--- config.mk ---
export PLATFORM = asap7
export DESIGN_NAME = inst_fetch_stage
export DESIGN_NICKNAME = d
export VERILOG_FILES = /design/src/rtl/inst_fetch_stage.sv
export SDC_FILE = /design/constraint.sdc
export NUM_CORES = 1
export LEC_CHECK = 0
export BUFFER_PORTS_ARGS = -buffer_cell BUFx4_ASAP7_75t_R
export CELL_PAD_IN_SITES_DETAIL_PLACEMENT = 1
export CELL_PAD_IN_SITES_GLOBAL_PLACEMENT = 2
export CORE_UTILIZATION = 32
export CORNER = BC
export DETAILED_ROUTE_END_ITERATION = 10
export HOLD_SLACK_MARGIN = 5.0
export PLACE_DENSITY = 0.87
export SLEW_MARGIN = 20
export SYNTH_ARGS = -nofsm -noshare
export SYNTH_HDL_FRONTEND = slang
export SYNTH_SLANG_ARGS = --single-unit
--- constraint.sdc ---
# times in ps, capacitances in fF
create_clock -name clk -period 280 [get_ports clk]
set_input_delay 14 -clock clk [delete_from_list [all_inputs] [get_ports clk]]
set_output_delay 14 -clock clk [all_outputs]
set_load 3 [all_outputs]
--- src/rtl/inst_fetch_stage.sv ---
// inst_fetch_stage
//   IF stage of the pipelined MIPS core. Owns the PC, drives the instruction
//   memory read address (the memory has one cycle of read latency), tracks
//   which PC the returned word belongs to, and presents the IF/ID outputs.
//
// Ports
//   clk, rst_n          system clock, asynchronous active-low reset
//   start               level, 1 = program loaded, fetching allowed
//   stall               hold IF/ID contents and PC
//   flush               squash the next IF/ID output (valid -> 0)
//   branch_taken        redirect the PC to branch_target
//   branch_target       redirect byte address (bits [1:0] are dropped)
//   imem_read_address   combinational read address to instruction memory
//   imem_read_data      registered read data from instruction memory
//   if_id_instr         instruction to decode, 0 (NOP) when not valid
//   if_id_pc4           PC of if_id_instr plus 4
//   if_id_valid         if_id_instr is live
//   misalign_err        sticky: a redirect target was not word aligned
//   fetch_count         instructions accepted by decode (wraps)
//
// state | meaning
// IDLE  | program load in progress, read address parked at RESET_PC
// RUN   | fetching; pc_q is next address, out_pc_q is address of current word

module inst_fetch_stage #(
    parameter logic [31:0] RESET_PC = 32'h0000_0000,
    parameter int          CNT_W    = 16
) (
    input  logic             clk,
    input  logic             rst_n,
    input  logic             start,
    input  logic             stall,
    input  logic             flush,
    input  logic             branch_taken,
    input  logic [31:0]      branch_target,
    output logic [31:0]      imem_read_address,
    input  logic [31:0]      imem_read_data,
    output logic [31:0]      if_id_instr,
    output logic [31:0]      if_id_pc4,
    output logic             if_id_valid,
    output logic             misalign_err,
    output logic [CNT_W-1:0] fetch_count
);

    typedef enum logic {
        IDLE = 1'b0,
        RUN  = 1'b1
    } state_t;

    state_t             state_q, state_d;
    logic [31:0]        pc_q, pc_d;
    logic [31:0]        out_pc_q, out_pc_d;
    logic               valid_q, valid_d;
    logic               misalign_q, misalign_d;
    logic [CNT_W-1:0]   count_q, count_d;
    logic [31:0]        tgt;
    logic               accept;

    assign tgt    = {branch_target[31:2], 2'b00};
    assign accept = valid_q && !stall && !flush && !branch_taken;

    always_ff @(posedge clk or negedge rst_n) begin
        if (!rst_n) begin
            state_q    <= IDLE;
            pc_q       <= RESET_PC;
            out_pc_q   <= RESET_PC;
            valid_q    <= 1'b0;
            misalign_q <= 1'b0;
            count_q    <= '0;
        end else begin
            state_q    <= state_d;
            pc_q       <= pc_d;
            out_pc_q   <= out_pc_d;
            valid_q    <= valid_d;
            misalign_q <= misalign_d;
            count_q    <= count_d;
        end
    end

    always_comb begin
        state_d    = state_q;
        pc_d       = pc_q;
        out_pc_d   = out_pc_q;
        valid_d    = valid_q;
        misalign_d = misalign_q;
        count_d    = accept ? count_q + 1'b1 : count_q;

        case (state_q)
            IDLE: begin
                if (start) begin
                    // Memory samples RESET_PC on this edge, so the first word
                    // is live in the first RUN cycle.
                    state_d  = RUN;
                    out_pc_d = RESET_PC;
                    pc_d     = RESET_PC + 32'd4;
                    valid_d  = 1'b1;
                end else begin
                    pc_d    = RESET_PC;
                    valid_d = 1'b0;
                end
            end
            RUN: begin
                if (!start) begin
                    state_d  = IDLE;
                    pc_d     = RESET_PC;
                    out_pc_d = RESET_PC;
                    valid_d  = 1'b0;
                end else if (branch_taken) begin
                    out_pc_d = tgt;
                    pc_d     = tgt + 32'd4;
                    valid_d  = 1'b1;
                    if (branch_target[1:0] != 2'b00) begin
                        misalign_d = 1'b1;
                    end
                end else if (flush) begin
                    out_pc_d = pc_q;
                    pc_d     = pc_q + 32'd4;
                    valid_d  = 1'b0;
                end else if (stall) begin
                    // hold everything
                end else begin
                    out_pc_d = pc_q;
                    pc_d     = pc_q + 32'd4;
                    valid_d  = 1'b1;
                end
            end
            default: state_d = IDLE;
        endcase
    end

    always_comb begin
        imem_read_address = pc_q;
        if (state_q == IDLE) begin
            imem_read_address = RESET_PC;
        end else if (branch_taken) begin
            imem_read_address = tgt;
        end else if (stall) begin
            // Re-read the current word so imem_read_data stays put.
            imem_read_address = out_pc_q;
        end
    end

    assign if_id_instr  = valid_q ? imem_read_data : 32'h0;
    assign if_id_pc4    = out_pc_q + 32'd4;
    assign if_id_valid  = valid_q;
    assign misalign_err = misalign_q;
    assign fetch_count  = count_q;

endmodule

; Yosys cells after proc, flatten, opt, wreduce, memory -nomap -nowiden
; Cells that the tools add are included.
[totals]
regBits = 83
inputBits = 70
out_inout_bits = 114
wordCells = 42
[classes]
bitwise_logic = 1
n_mux = 21
n_eq_ne = 2
reduce_logical = 8
add_sub_neg = 4
[op_table]
columns = operator, n
row1 = 32-bit 2-to-1 mux, 12
row2 = 32-bit one-hot mux with 2 select lines, 2
row3 = "32-bit by 3-bit adder with 32-bit output, second input constant", 3
row4 = "16-bit by 1-bit adder with 16-bit output, second input constant", 1
row5 = 1-bit 2-to-1 mux, 5
row6 = "5-bit != test, second input constant", 1
row7 = 4-bit AND reduction, 1
row8 = 1-bit logical AND, 3
row9 = 1-bit zero test, 3
row10 = 3-bit 2-to-1 mux, 1
row11 = "2-bit != test, second input constant", 1
row12 = 1-bit one-hot mux with 2 select lines, 1
row13 = 2-bit nonzero test, 1
row14 = 1-bit inverter, 1

; Longest topological paths before layout
; Gate-level depths: netlist of the first run.
[logic_depth]
depth_word = 6
ltp_mapped = 11
mapped_depth_nobuf = 6

; Worst setup path before layout of the first run
; No wires, ideal clock.
[synth_timing]
path_type = register -> output
from = register out_pc_q[2]
to = output if_id_pc4[28]
slack_ps = -16.7
path_stages_with_launch = 9
path_buffers = 2
required_time_ps = 266.0
t_arrival_ps = 282.7
path_cell_list = DFFASRHQNx1 BUFx3 OR4x2 OR4x1 OR4x1 OR3x1 BUFx6f OR4x1 XOR2x2
[synth_between]
elab_chain_len = 1
[synth_rtl]
columns = item, line_no
row1 = "start, declared", 52  ; logic [31:0] out_pc_q, out_pc_d;
row2 = "start signal, assigned", 73  ; out_pc_q <= out_pc_d;
row3 = 32-bit by 3-bit adder with 32-bit output, 144  ; assign if_id_pc4 = out_pc_q + 32'd4;
row4 = "end, declared", 39  ; output logic [31:0] if_id_pc4,
; Every way passes these cells.

; Worst setup path in the final report of the first run
[layout_timing]
from = register out_pc_q[4]
to = output if_id_pc4[31]
; The elaborated chain is that of the path after synthesis.

==> results of run 1 <==
## worst max-delay path, cell delays in order (launching register included)
cell and delay [ps]:
DFFASRHQNx1 45, OR4x2 35, OR4x1 32, OR4x1 34
OR3x2 34, OR4x1 30, XOR2x2 26, BUFx6f 13
## cell families (layout without fill, tap and decap cells)
kind of cell	count (synthesis)	in the layout	synth area share, %
AOI/OAI and AO/OA	254	254	27.4
xor gates and xnor gates	43	43	6.80
buffers and inverters	121	352	7.53
DFF	81	81	30.3
other	1	81	0.0431
and+or+nand+nor	310	310	28.0
## final cells by class
| type | count | area [sq um] | area share [%] |
|---|---|---|---|
| Timing Repair Buffer | 284 | 27.8 | 20.9 |
| Multi-Input combinational cell | 607 | 63.1 | 47.4 |
| Clock buffer | 12 | 1.56 | 1.17 |
| Inverter | 52 | 2.27 | 1.71 |
| Tap cell | 130 | 3.79 | 2.85 |
| Sequential cell | 81 | 30.7 | 23.1 |
| Tie cell | 81 | 3.54 | 2.66 |
| Clock inverter | 4 | 0.394 | 0.296 |
## registers in the layout, summed over array words and instances (netlist names)
register	flops
state_q	1
out_pc_q	32
fetch_count	16
misalign_err	1
pc_q	30
if_id_valid	1
## final timing paths
| path | slack, ps | cells past startpoint | endpoint |
|---|---|---|---|
| worst max-delay path | -36 | 7 | if_id_pc4[31] |
| worst max register to register | 38 | 6 | fetch_count[15] |
| worst min register to register | 37 | 1 | out_pc_q[0] |
| max in group asynchronous | 220 | 3 | out_pc_q[29] |
| min in group clk | 8 | 5 | out_pc_q[19] |
| worst min-delay path | 6 | 3 | out_pc_q[10] |
## stage by stage
stage               cells  instance area, sq um
floorplan             890                   105
global placement     1180                   126
detailed placement   1180                   126
CTS                  1247                   133
global route         1251                   133
finish               1251                   133
## placed cells by master (no fill, tap or decap), types with 4 or more instances in the layout
master | synthesis | final
NOR3x1 | 5 | 5
AND4x1 | 10 | 10
BUFx4 | 0 | 178
AO21x1 | 77 | 77
AOI21x1 | 4 | 4
OR2x2 | 13 | 13
AND2x2 | 88 | 88
TIEHIx1 | 1 | 81
BUFx2 | 56 | 46
OR4x1 | 14 | 14
INVx1 | 52 | 52
NAND2x1 | 53 | 52
AND3x1 | 44 | 44
AO221x1 | 6 | 6
BUFx6f | 2 | 19
OAI22x1 | 35 | 35
AO32x1 | 17 | 17
XNOR2x2 | 19 | 19
NAND3x1 | 6 | 6
BUFx3 | 10 | 49
OAI21x1 | 31 | 31
XOR2x2 | 24 | 24
OA211x2 | 10 | 10
NOR2x1 | 43 | 43
DFFASRHQNx1 | 81 | 81
OR3x1 | 31 | 29
OA21x2 | 70 | 70
## layer usage
metal  share of wire (%)  vias to the layer above  routed length, um
M2                    40                     4996               1170
M7                     0                        -                  0
M6                     0                        0                  0
M3                    48                      508               1410
M1                     -                     3339                  -
M5                   2.2                        0                 65
M4                    10                       65                293
## power by group
| group | switching (mW) | total, mW | internal [mW] |
|---|---|---|---|
| Clock | 0.177 | 0.329 | 0.152 |
| Combinational | 0.242 | 0.510 | 0.268 |
| Sequential | 0.0354 | 0.358 | 0.323 |
| Total | 0.454 | 1.20 | 0.742 |
## cells in the mapped netlist
| library cell | number | area [sq um] |
|---|---|---|
| AO32x1 | 17 | 1.98 |
| BUFx3 | 10 | 0.875 |
| XNOR2x2 | 19 | 3.05 |
| NOR2x1 | 43 | 3.76 |
| OR2x2 | 13 | 1.14 |
| NOR3x1 | 5 | 0.802 |
| TIEHIx1 | 1 | 0.0437 |
| OR5x1 | 2 | 0.233 |
| AOI21x1 | 4 | 0.467 |
| DFFASRHQNx1 | 81 | 30.7 |
| NAND2x1 | 53 | 4.64 |
| AO221x1 | 6 | 0.875 |
| INVx1 | 52 | 2.27 |
| XOR2x2 | 24 | 3.85 |
| AND4x1 | 10 | 1.02 |
| AND3x1 | 44 | 3.85 |
| AOI211x1 | 1 | 0.175 |
| OR4x2 | 1 | 0.117 |
| AO21x1 | 77 | 6.74 |
| OA211x2 | 10 | 1.17 |
| OA21x2 | 70 | 7.14 |
| BUFx4f | 1 | 0.117 |
| OR3x1 | 31 | 2.71 |
| OAI21x1 | 31 | 3.62 |
| BUFx6f | 2 | 0.292 |
| BUFx2 | 56 | 4.08 |
| AND2x2 | 88 | 7.70 |
| NAND3x1 | 6 | 0.962 |
| OAI22x1 | 35 | 5.10 |
| OR4x1 | 14 | 1.43 |
| OA222x2 | 3 | 0.525 |
## repair_timing
item / CTS / global route
setup endpoints to repair: 13 / 16
gates resized for setup: 21 / 12
endpoints found under the hold margin: 118 / 0
hold buffers: 46 / 0
setup buffers: 5 / 5
pin swaps: 23 / 18
==> impl_metrics.py, run 1 <==
metrics = {
    "finish": {
        "layout.nets": 1186,
        "drive_above_1_share_pct": 47.4,
        "area_growth_pct": 31.3,
        "utilization_pct": 42.7,
        "nFillCells": 2016,
        "n_antenna_cell": 0,
    },
    "critical_path": {
        "r2r-start": "if_id_valid",
        "critPathLaunch": "out_pc_q[4]",
        "cp_max_fo": 6,
        "worstSetupPathType": "reg -> out",
        "crit_path_start_kind": "register",
        "setup.worst_path.end_class": "output port",
        "critical_path_required_ps": 266,
        "arrival_ps": 302,
    },
    "sta": {
        "finalSetupViolCount": 12,
        "skew_ps": 3.78,
        "worst_slack_ps": -36.4,
        "hold_viol_final": 0,
        "relSlewSlack_pct": 30.9,
        "hold_ws_ps": 5.51,
        "maxSlewViolCount": 0,
        "tightest_slew_ps": 221,
        "fin_crit_sh_pct": 113,
        "fmax_mhz": 3160,
        "rsz0062_at_grt": "yes",
        "fin_setup_tns_ps": -274,
        "final.min_clock_period_ps": 316,
    },
    "placed_design": {
        "port_buffers": 183,
        "hpwl_um": 2140,
        "gpl.final_weighted_congestion": 0.563,
        "dp_slack_ps": 7.11,
    },
    "floorplanning": {
        "fp.dieW_um": 19.8,
        "std_cell_rows": 65,
        "die_area_sq_um": 392,
        "fp.dieH_um": 19.8,
        "ios": 184,
        "start_util_pct": 32.5,
        "design.core.area_sq_um": 312,
    },
    "global_routing": {
        "grtUsageTotal_pct": 8.92,
        "grt_pass1_vias": 8368,
        "m2_usage_pct": 20.9,
        "grt_pass1_wl_um": 4460,
        "grtUsagem3_pct": 18.3,
        "top_usage_layer": "M2",
        "overflow": 0,
        "grt_start_max_net_pins": 78,
        "grt_use_m4_pct": 2.30,
    },
    "clock_tree": {
        "cts_sinks": 81,
        "clkTransAtPathRegs_ps": 21,
        "cts_tree": "built",
        "clock_path_buffers": 2,
        "htreeDepth": 3,
        "cts_buffers": 9,
        "clk_latency_ps": 51,
        "clock-root-buffer": "BUFx4",
    },
    "status": {
        "run_status": "finished with violations",
        "violations": "negative setup slack",
    },
    "detailed_routing": {
        "vias": 8908,
        "avgRoutedWirePerCell_um": 2.34,
        "ant_nets": 0,
        "drt_wl_total_um": 2930,
        "via_per_inst": 7.12,
        "drt_iter0_drc": 192,
        "drt_pre_antenna_iters": 4,
        "drcViolationCount": 0,
    },
    "yosys": {
        "synth-seq-cells": 81,
        "seq_area_frac_synth_pct": 30.3,
        "synth_cell_types": 31,
        "synth_warnings": 1,
        "synth_cells": 810,
        "synth_area_sq_um": 101,
        "avgSynthCellArea_sq_um": 0.125,
    },
    "pwr": {
        "power_mw": 1.20,
        "pwr_density_cell_nw_per_um2": 8990,
        "power.static_leakage_nw": 79.6,
        "ir_worst_vdd_mv": 2.17,
    },
    "min_path": {
        "min_path_type": "in -> async",
    },
    "flow_run": {
        "drv_cap": 0,
    },
}
No activity file was read; power rests on OpenSTA's default activity.
==> inputs of run 2 (changes only) <==
Settings changed: CORE_UTILIZATION 32 to 35, PLACE_DENSITY 0.87 to 0.9.
Clock period 280 ps to 320 ps, I/O delays scaled along.
==> impl_metrics.py, run 2 (synthesis results as in run 1) <==
metrics = {
    "floorplanning": {
        "std_cell_rows": 62,
        "ios": 184,
        "fp.dieW_um": 19.0,
        "design.core.area_sq_um": 284,
        "start_util_pct": 35.7,
        "die_area_sq_um": 362,
        "fp.dieH_um": 19.0,
    },
    "pwr": {
        "pwr_density_cell_nw_per_um2": 7560,
        "power_mw": 0.979,
        "ir_worst_vdd_mv": 2.12,
        "power.static_leakage_nw": 75.1,
    },
    "critical_path": {
        "cp_num_cells": 7,
        "critical_path_required_ps": 304,
        "arrival_ps": 299,
        "critical_path.max_stage_delay_ps": 45,
        "cp_max_fo": 6,
        "worst-path-buf-inv": 1,
        "crit_chain": "OR4x2 -> OR4x1 -> OR4x2 -> OR3x2 -> OR4x1 -> XOR2x2 -> BUFx6f",
        "slowest_stage": "DFFASRHQNx1",
        "crit_path_start_kind": "register",
        "reg2regPathDepth": 6,
        "worstSetupPathType": "reg -> out",
        "cp_top_family": "simple AND/OR/NAND/NOR gates",
        "setup.worst_path.end_class": "output port",
    },
    "placed_design": {
        "gpl.final_weighted_congestion": 0.559,
        "hpwl_um": 2080,
        "dp_slack_ps": 30.8,
        "port_buffers": 183,
    },
    "finish": {
        "largest_reg_flops": 32,
        "drive_above_1_share_pct": 45.9,
        "top_register": "out_pc_q",
        "layout.nets": 1158,
        "layout_commonest_cell": "BUFx4",
        "final_cell_mix": "BUFx4 (188), AND2x2 (88), DFFASRHQNx1 (81), TIEHIx1 (81), AO21x1 (77)",
        "regArea_sq_um": 30.7,
        "n_antenna_cell": 0,
        "nFillCells": 1941,
        "area_growth_pct": 27.7,
        "multiInputGateArea_sq_um": 63.1,
    },
    "sta": {
        "hold_ws_ps": 5.40,
        "worst_slack_ps": 4.85,
        "maxSlewViolCount": 0,
        "rsz0062_at_grt": "yes",
        "relSlewSlack_pct": 39.2,
        "skew_ps": 3.62,
        "hold_viol_final": 0,
        "tightest_slew_ps": 195,
        "final.min_clock_period_ps": 315,
        "fin_crit_sh_pct": 98.5,
        "fmax_mhz": 3170,
        "finalSetupViolCount": 0,
    },
    "clock_tree": {
        "clock-root-buffer": "BUFx4",
        "clkTransAtPathRegs_ps": 19,
        "cts_sinks": 81,
        "cts_buffers": 9,
        "cts_tree": "built",
        "clock_path_buffers": 2,
        "htreeDepth": 3,
        "clk_latency_ps": 50,
    },
    "detailed_routing": {
        "drt_pre_antenna_iters": 4,
        "wl_m4_um": 240,
        "drt_iter0_drc": 168,
        "drt-m2-wl_um": 1090,
        "drt_wl_total_um": 2880,
        "wl_m3_um": 1440,
        "drcViolationCount": 0,
        "via_per_inst": 7.31,
        "avgRoutedWirePerCell_um": 2.37,
        "vias": 8878,
        "ant_nets": 0,
    },
    "global_routing": {
        "grtUsageTotal_pct": 9.65,
        "grt_start_max_net_pins": 82,
        "overflow": 0,
        "grt_pass1_vias": 8313,
        "grt_pass1_wl_um": 4490,
    },
    "flow_run": {
        "drv_cap": 0,
    },
    "status": {
        "run_status": "completed",
    },
    "min_path": {
        "min_path_type": "in -> async",
    },
}
run 2: cell types whose count changed in the layout (fill, tap and decap cells not counted), sizes merged:
| cell | change |
|---|---|
| INV | -1 |
| BUF | -29 |
run 2: metal layers:
metal  part of all wire, %  track usage (%)
M2                      38             21.8
M7                       0                0
M3                      50             20.2
M4                     8.3             1.92
M5                     3.9             2.97
M6                       0                0
run 2: final timing paths:
path | startpoint | end | slack [ps]
max | out_pc_q[2] | if_id_pc4[31] | 5
min | rst_n | pc_q[4] | 5
max reg2reg | pc_q[2] | pc_q[11] | 53
min reg2reg | out_pc_q[1] | out_pc_q[1] | 37
max in group asynchronous | rst_n | out_pc_q[26] | 269
min in group clk | branch_target[10] | out_pc_q[10] | 7
run 2: power by group:
part,switching (mW),leakage [nW],internal [mW]
registers,0.0339,8.60,0.283
logic,0.206,65.5,0.228
clock network,0.139,1.03,0.0902
total,0.378,75.1,0.600
run 2: stage by stage:
| step | std cells | setup TNS, ps | util, % | instance area [sq um] |
|---|---|---|---|---|
| 5_1_grt | 1215 | -4.37 | 45.6 | 130 |
| 6_report | 1215 | 0 | 45.6 | 130 |
| 2_1_floorplan | 890 | 0 | - | 105 |
| 3_5_place_dp | 1159 | 0 | 44.0 | 125 |
| 4_1_cts | 1213 | 0 | 45.6 | 129 |
| 3_3_place_gp | 1159 | 0 | 44.0 | 125 |
run 2: area by class of cell:
type	instances	share of cell area [%]
tap	124	2.79
multi-input combinational	607	48.7
tie	81	2.74
clock buffer	11	0.900
clock inverter	3	0.169
timing repair buffer	256	19.2
sequential	81	23.7
inverter	52	1.76
run 2: what timing repair did:
item                                    4_1_cts  5_1_grt
endpoints found under the setup margin        6        5
setup buffers                                 3        2
endpoints found under the hold margin        55        0
pin swaps                                    13        3
resized for setup                             6        2
hold buffers                                 37        0
==> inputs of run 3 (changes only) <==
Settings changed: CAP_MARGIN set to 20, GPL_TIMING_DRIVEN set to 0.
==> impl_metrics.py, run 3 (synthesis results as in run 1) <==
metrics = {
    "status": {
        "run_status": "finished with violations",
        "violations": "negative setup slack",
    },
    "flow_run": {
        "drv_cap": 0,
    },
    "global_routing": {
        "overflow": 0,
        "grtUsageTotal_pct": 10.9,
        "grt_pass1_wl_um": 4870,
        "grt_pass1_vias": 8626,
        "grt_start_max_net_pins": 82,
    },
    "clock_tree": {
        "htreeDepth": 3,
        "clkTransAtPathRegs_ps": 23,
        "cts_tree": "built",
        "cts_sinks": 81,
        "clock_path_buffers": 2,
        "clk_latency_ps": 50,
        "clock-root-buffer": "BUFx4",
        "cts_buffers": 9,
    },
    "finish": {
        "drive_above_1_share_pct": 48.4,
        "fin_area_sq_um": 134,
        "multiInputGateArea_sq_um": 63.1,
        "final_cell_mix": "BUFx4 (180), BUFx2 (97), AND2x2 (87)",
        "utilization_pct": 47.1,
        "regArea_sq_um": 30.7,
        "layout.nets": 1210,
        "layout_commonest_cell": "BUFx4",
        "n_antenna_cell": 0,
        "area_growth_pct": 31.9,
        "stdcell_count": 1269,
        "nFillCells": 2025,
        "largest_reg_flops": 32,
        "top_register": "out_pc_q",
    },
    "placed_design": {
        "gpl.final_weighted_congestion": 0.587,
        "placed_area_sq_um": 127,
        "hpwl_um": 2410,
        "dp_cells": 1195,
        "dp_slack_ps": -7.23,
        "port_buffers": 181,
    },
    "detailed_routing": {
        "vias": 9372,
        "via_per_inst": 7.39,
        "avgRoutedWirePerCell_um": 2.61,
        "drt_wl_total_um": 3310,
        "ant_nets": 0,
        "drt_pre_antenna_iters": 4,
        "drcViolationCount": 0,
        "drt_iter0_drc": 134,
    },
    "pwr": {
        "ir_worst_vdd_mv": 2.05,
        "power.static_leakage_nw": 79.1,
        "power_mw": 1.03,
        "pwr_density_cell_nw_per_um2": 7680,
    },
    "sta": {
        "skew_ps": 4.46,
        "final.min_clock_period_ps": 344,
        "hold_viol_final": 0,
        "fin_crit_sh_pct": 108,
        "worst_slack_ps": -24.3,
        "rsz0062_at_grt": "yes",
        "fin_setup_tns_ps": -155,
        "hold_ws_ps": 0.225,
        "fmax_mhz": 2900,
        "maxSlewViolCount": 0,
        "tightest_slew_ps": 207,
        "finalSetupViolCount": 9,
        "relSlewSlack_pct": 35.4,
    },
    "floorplanning": {
        "fp.dieW_um": 19.0,
        "ios": 184,
        "std_cell_rows": 62,
        "fp.dieH_um": 19.0,
        "design.core.area_sq_um": 284,
        "start_util_pct": 35.7,
        "die_area_sq_um": 362,
    },
    "critical_path": {
        "arrival_ps": 328,
        "setup.worst_path.end_class": "output port",
        "cp_max_fo": 6,
        "crit_path_start_kind": "register",
        "worstSetupPathType": "reg -> out",
        "critical_path_required_ps": 304,
    },
    "min_path": {
        "min_path_type": "in -> async",
    },
}
## run 3: cell count changes in the layout (fill, tap and decap cells not counted), moves of 2 or more
cell | previous run | this run
BUFx2 | 38 | 97
BUFx6f | 6 | 14
BUFx4f | 2 | 0
BUFx3 | 32 | 27
BUFx4 | 188 | 180
## run 3: layout make-up
cell class,count,area share [%]
multi-input cells,607,47.2
well taps,124,2.70
clock inverters,4,0.229
inverters,52,1.70
plain buffers,68,3.98
repair buffers,240,17.6
clock buffers,12,1.05
tie cells,81,2.65
flip-flops and latches,81,22.9
## run 3: power breakdown
group | switching, mW | total [mW] | internal, mW
Clock | 0.148 | 0.261 | 0.113
Sequential | 0.0318 | 0.314 | 0.282
Combinational | 0.218 | 0.453 | 0.235
Total | 0.398 | 1.03 | 0.630
## run 3: worst paths after layout
path                             startpoint  cells past startpoint  slack (ps)             to
setup / recovery                out_pc_q[4]                      9         -24  if_id_pc4[31]
hold / removal                        rst_n                      2         0.2    out_pc_q[7]
setup reg to reg                    pc_q[2]                      8          39       pc_q[31]
hold reg to reg                 out_pc_q[1]                      1          38    out_pc_q[1]
max in group asynchronous             rst_n                      2         265   out_pc_q[26]
min in group clk           branch_target[0]                      4           9   misalign_err
## run 3: critical path, stage by stage, from the launching register on
cell         delay [ps]
DFFASRHQNx1          45
BUFx6f               18
OR4x2                33
OR4x2                36
OR4x2                37
OR3x1                24
BUFx6f               15
OR4x1                27
XOR2x2               26
BUFx6f               13
## run 3: per-layer routing
layer	up-vias	track usage, %	wire length, um	part of all wire [%]
M7	-	0	0	0
M3	603	23.0	1670	50
M4	127	2.32	287	8.7
M5	0	2.42	102	3.1
M1	3387	-	-	-
M2	5255	24.9	1250	38
M6	0	0	0	0
## run 3: repair_timing
action	CTS	global route
setup buffers	10	9
pin swaps	17	8
hold buffers	39	2
gates resized for setup	22	6
endpoints found under the setup margin	11	10
hold endpoints to repair	61	2
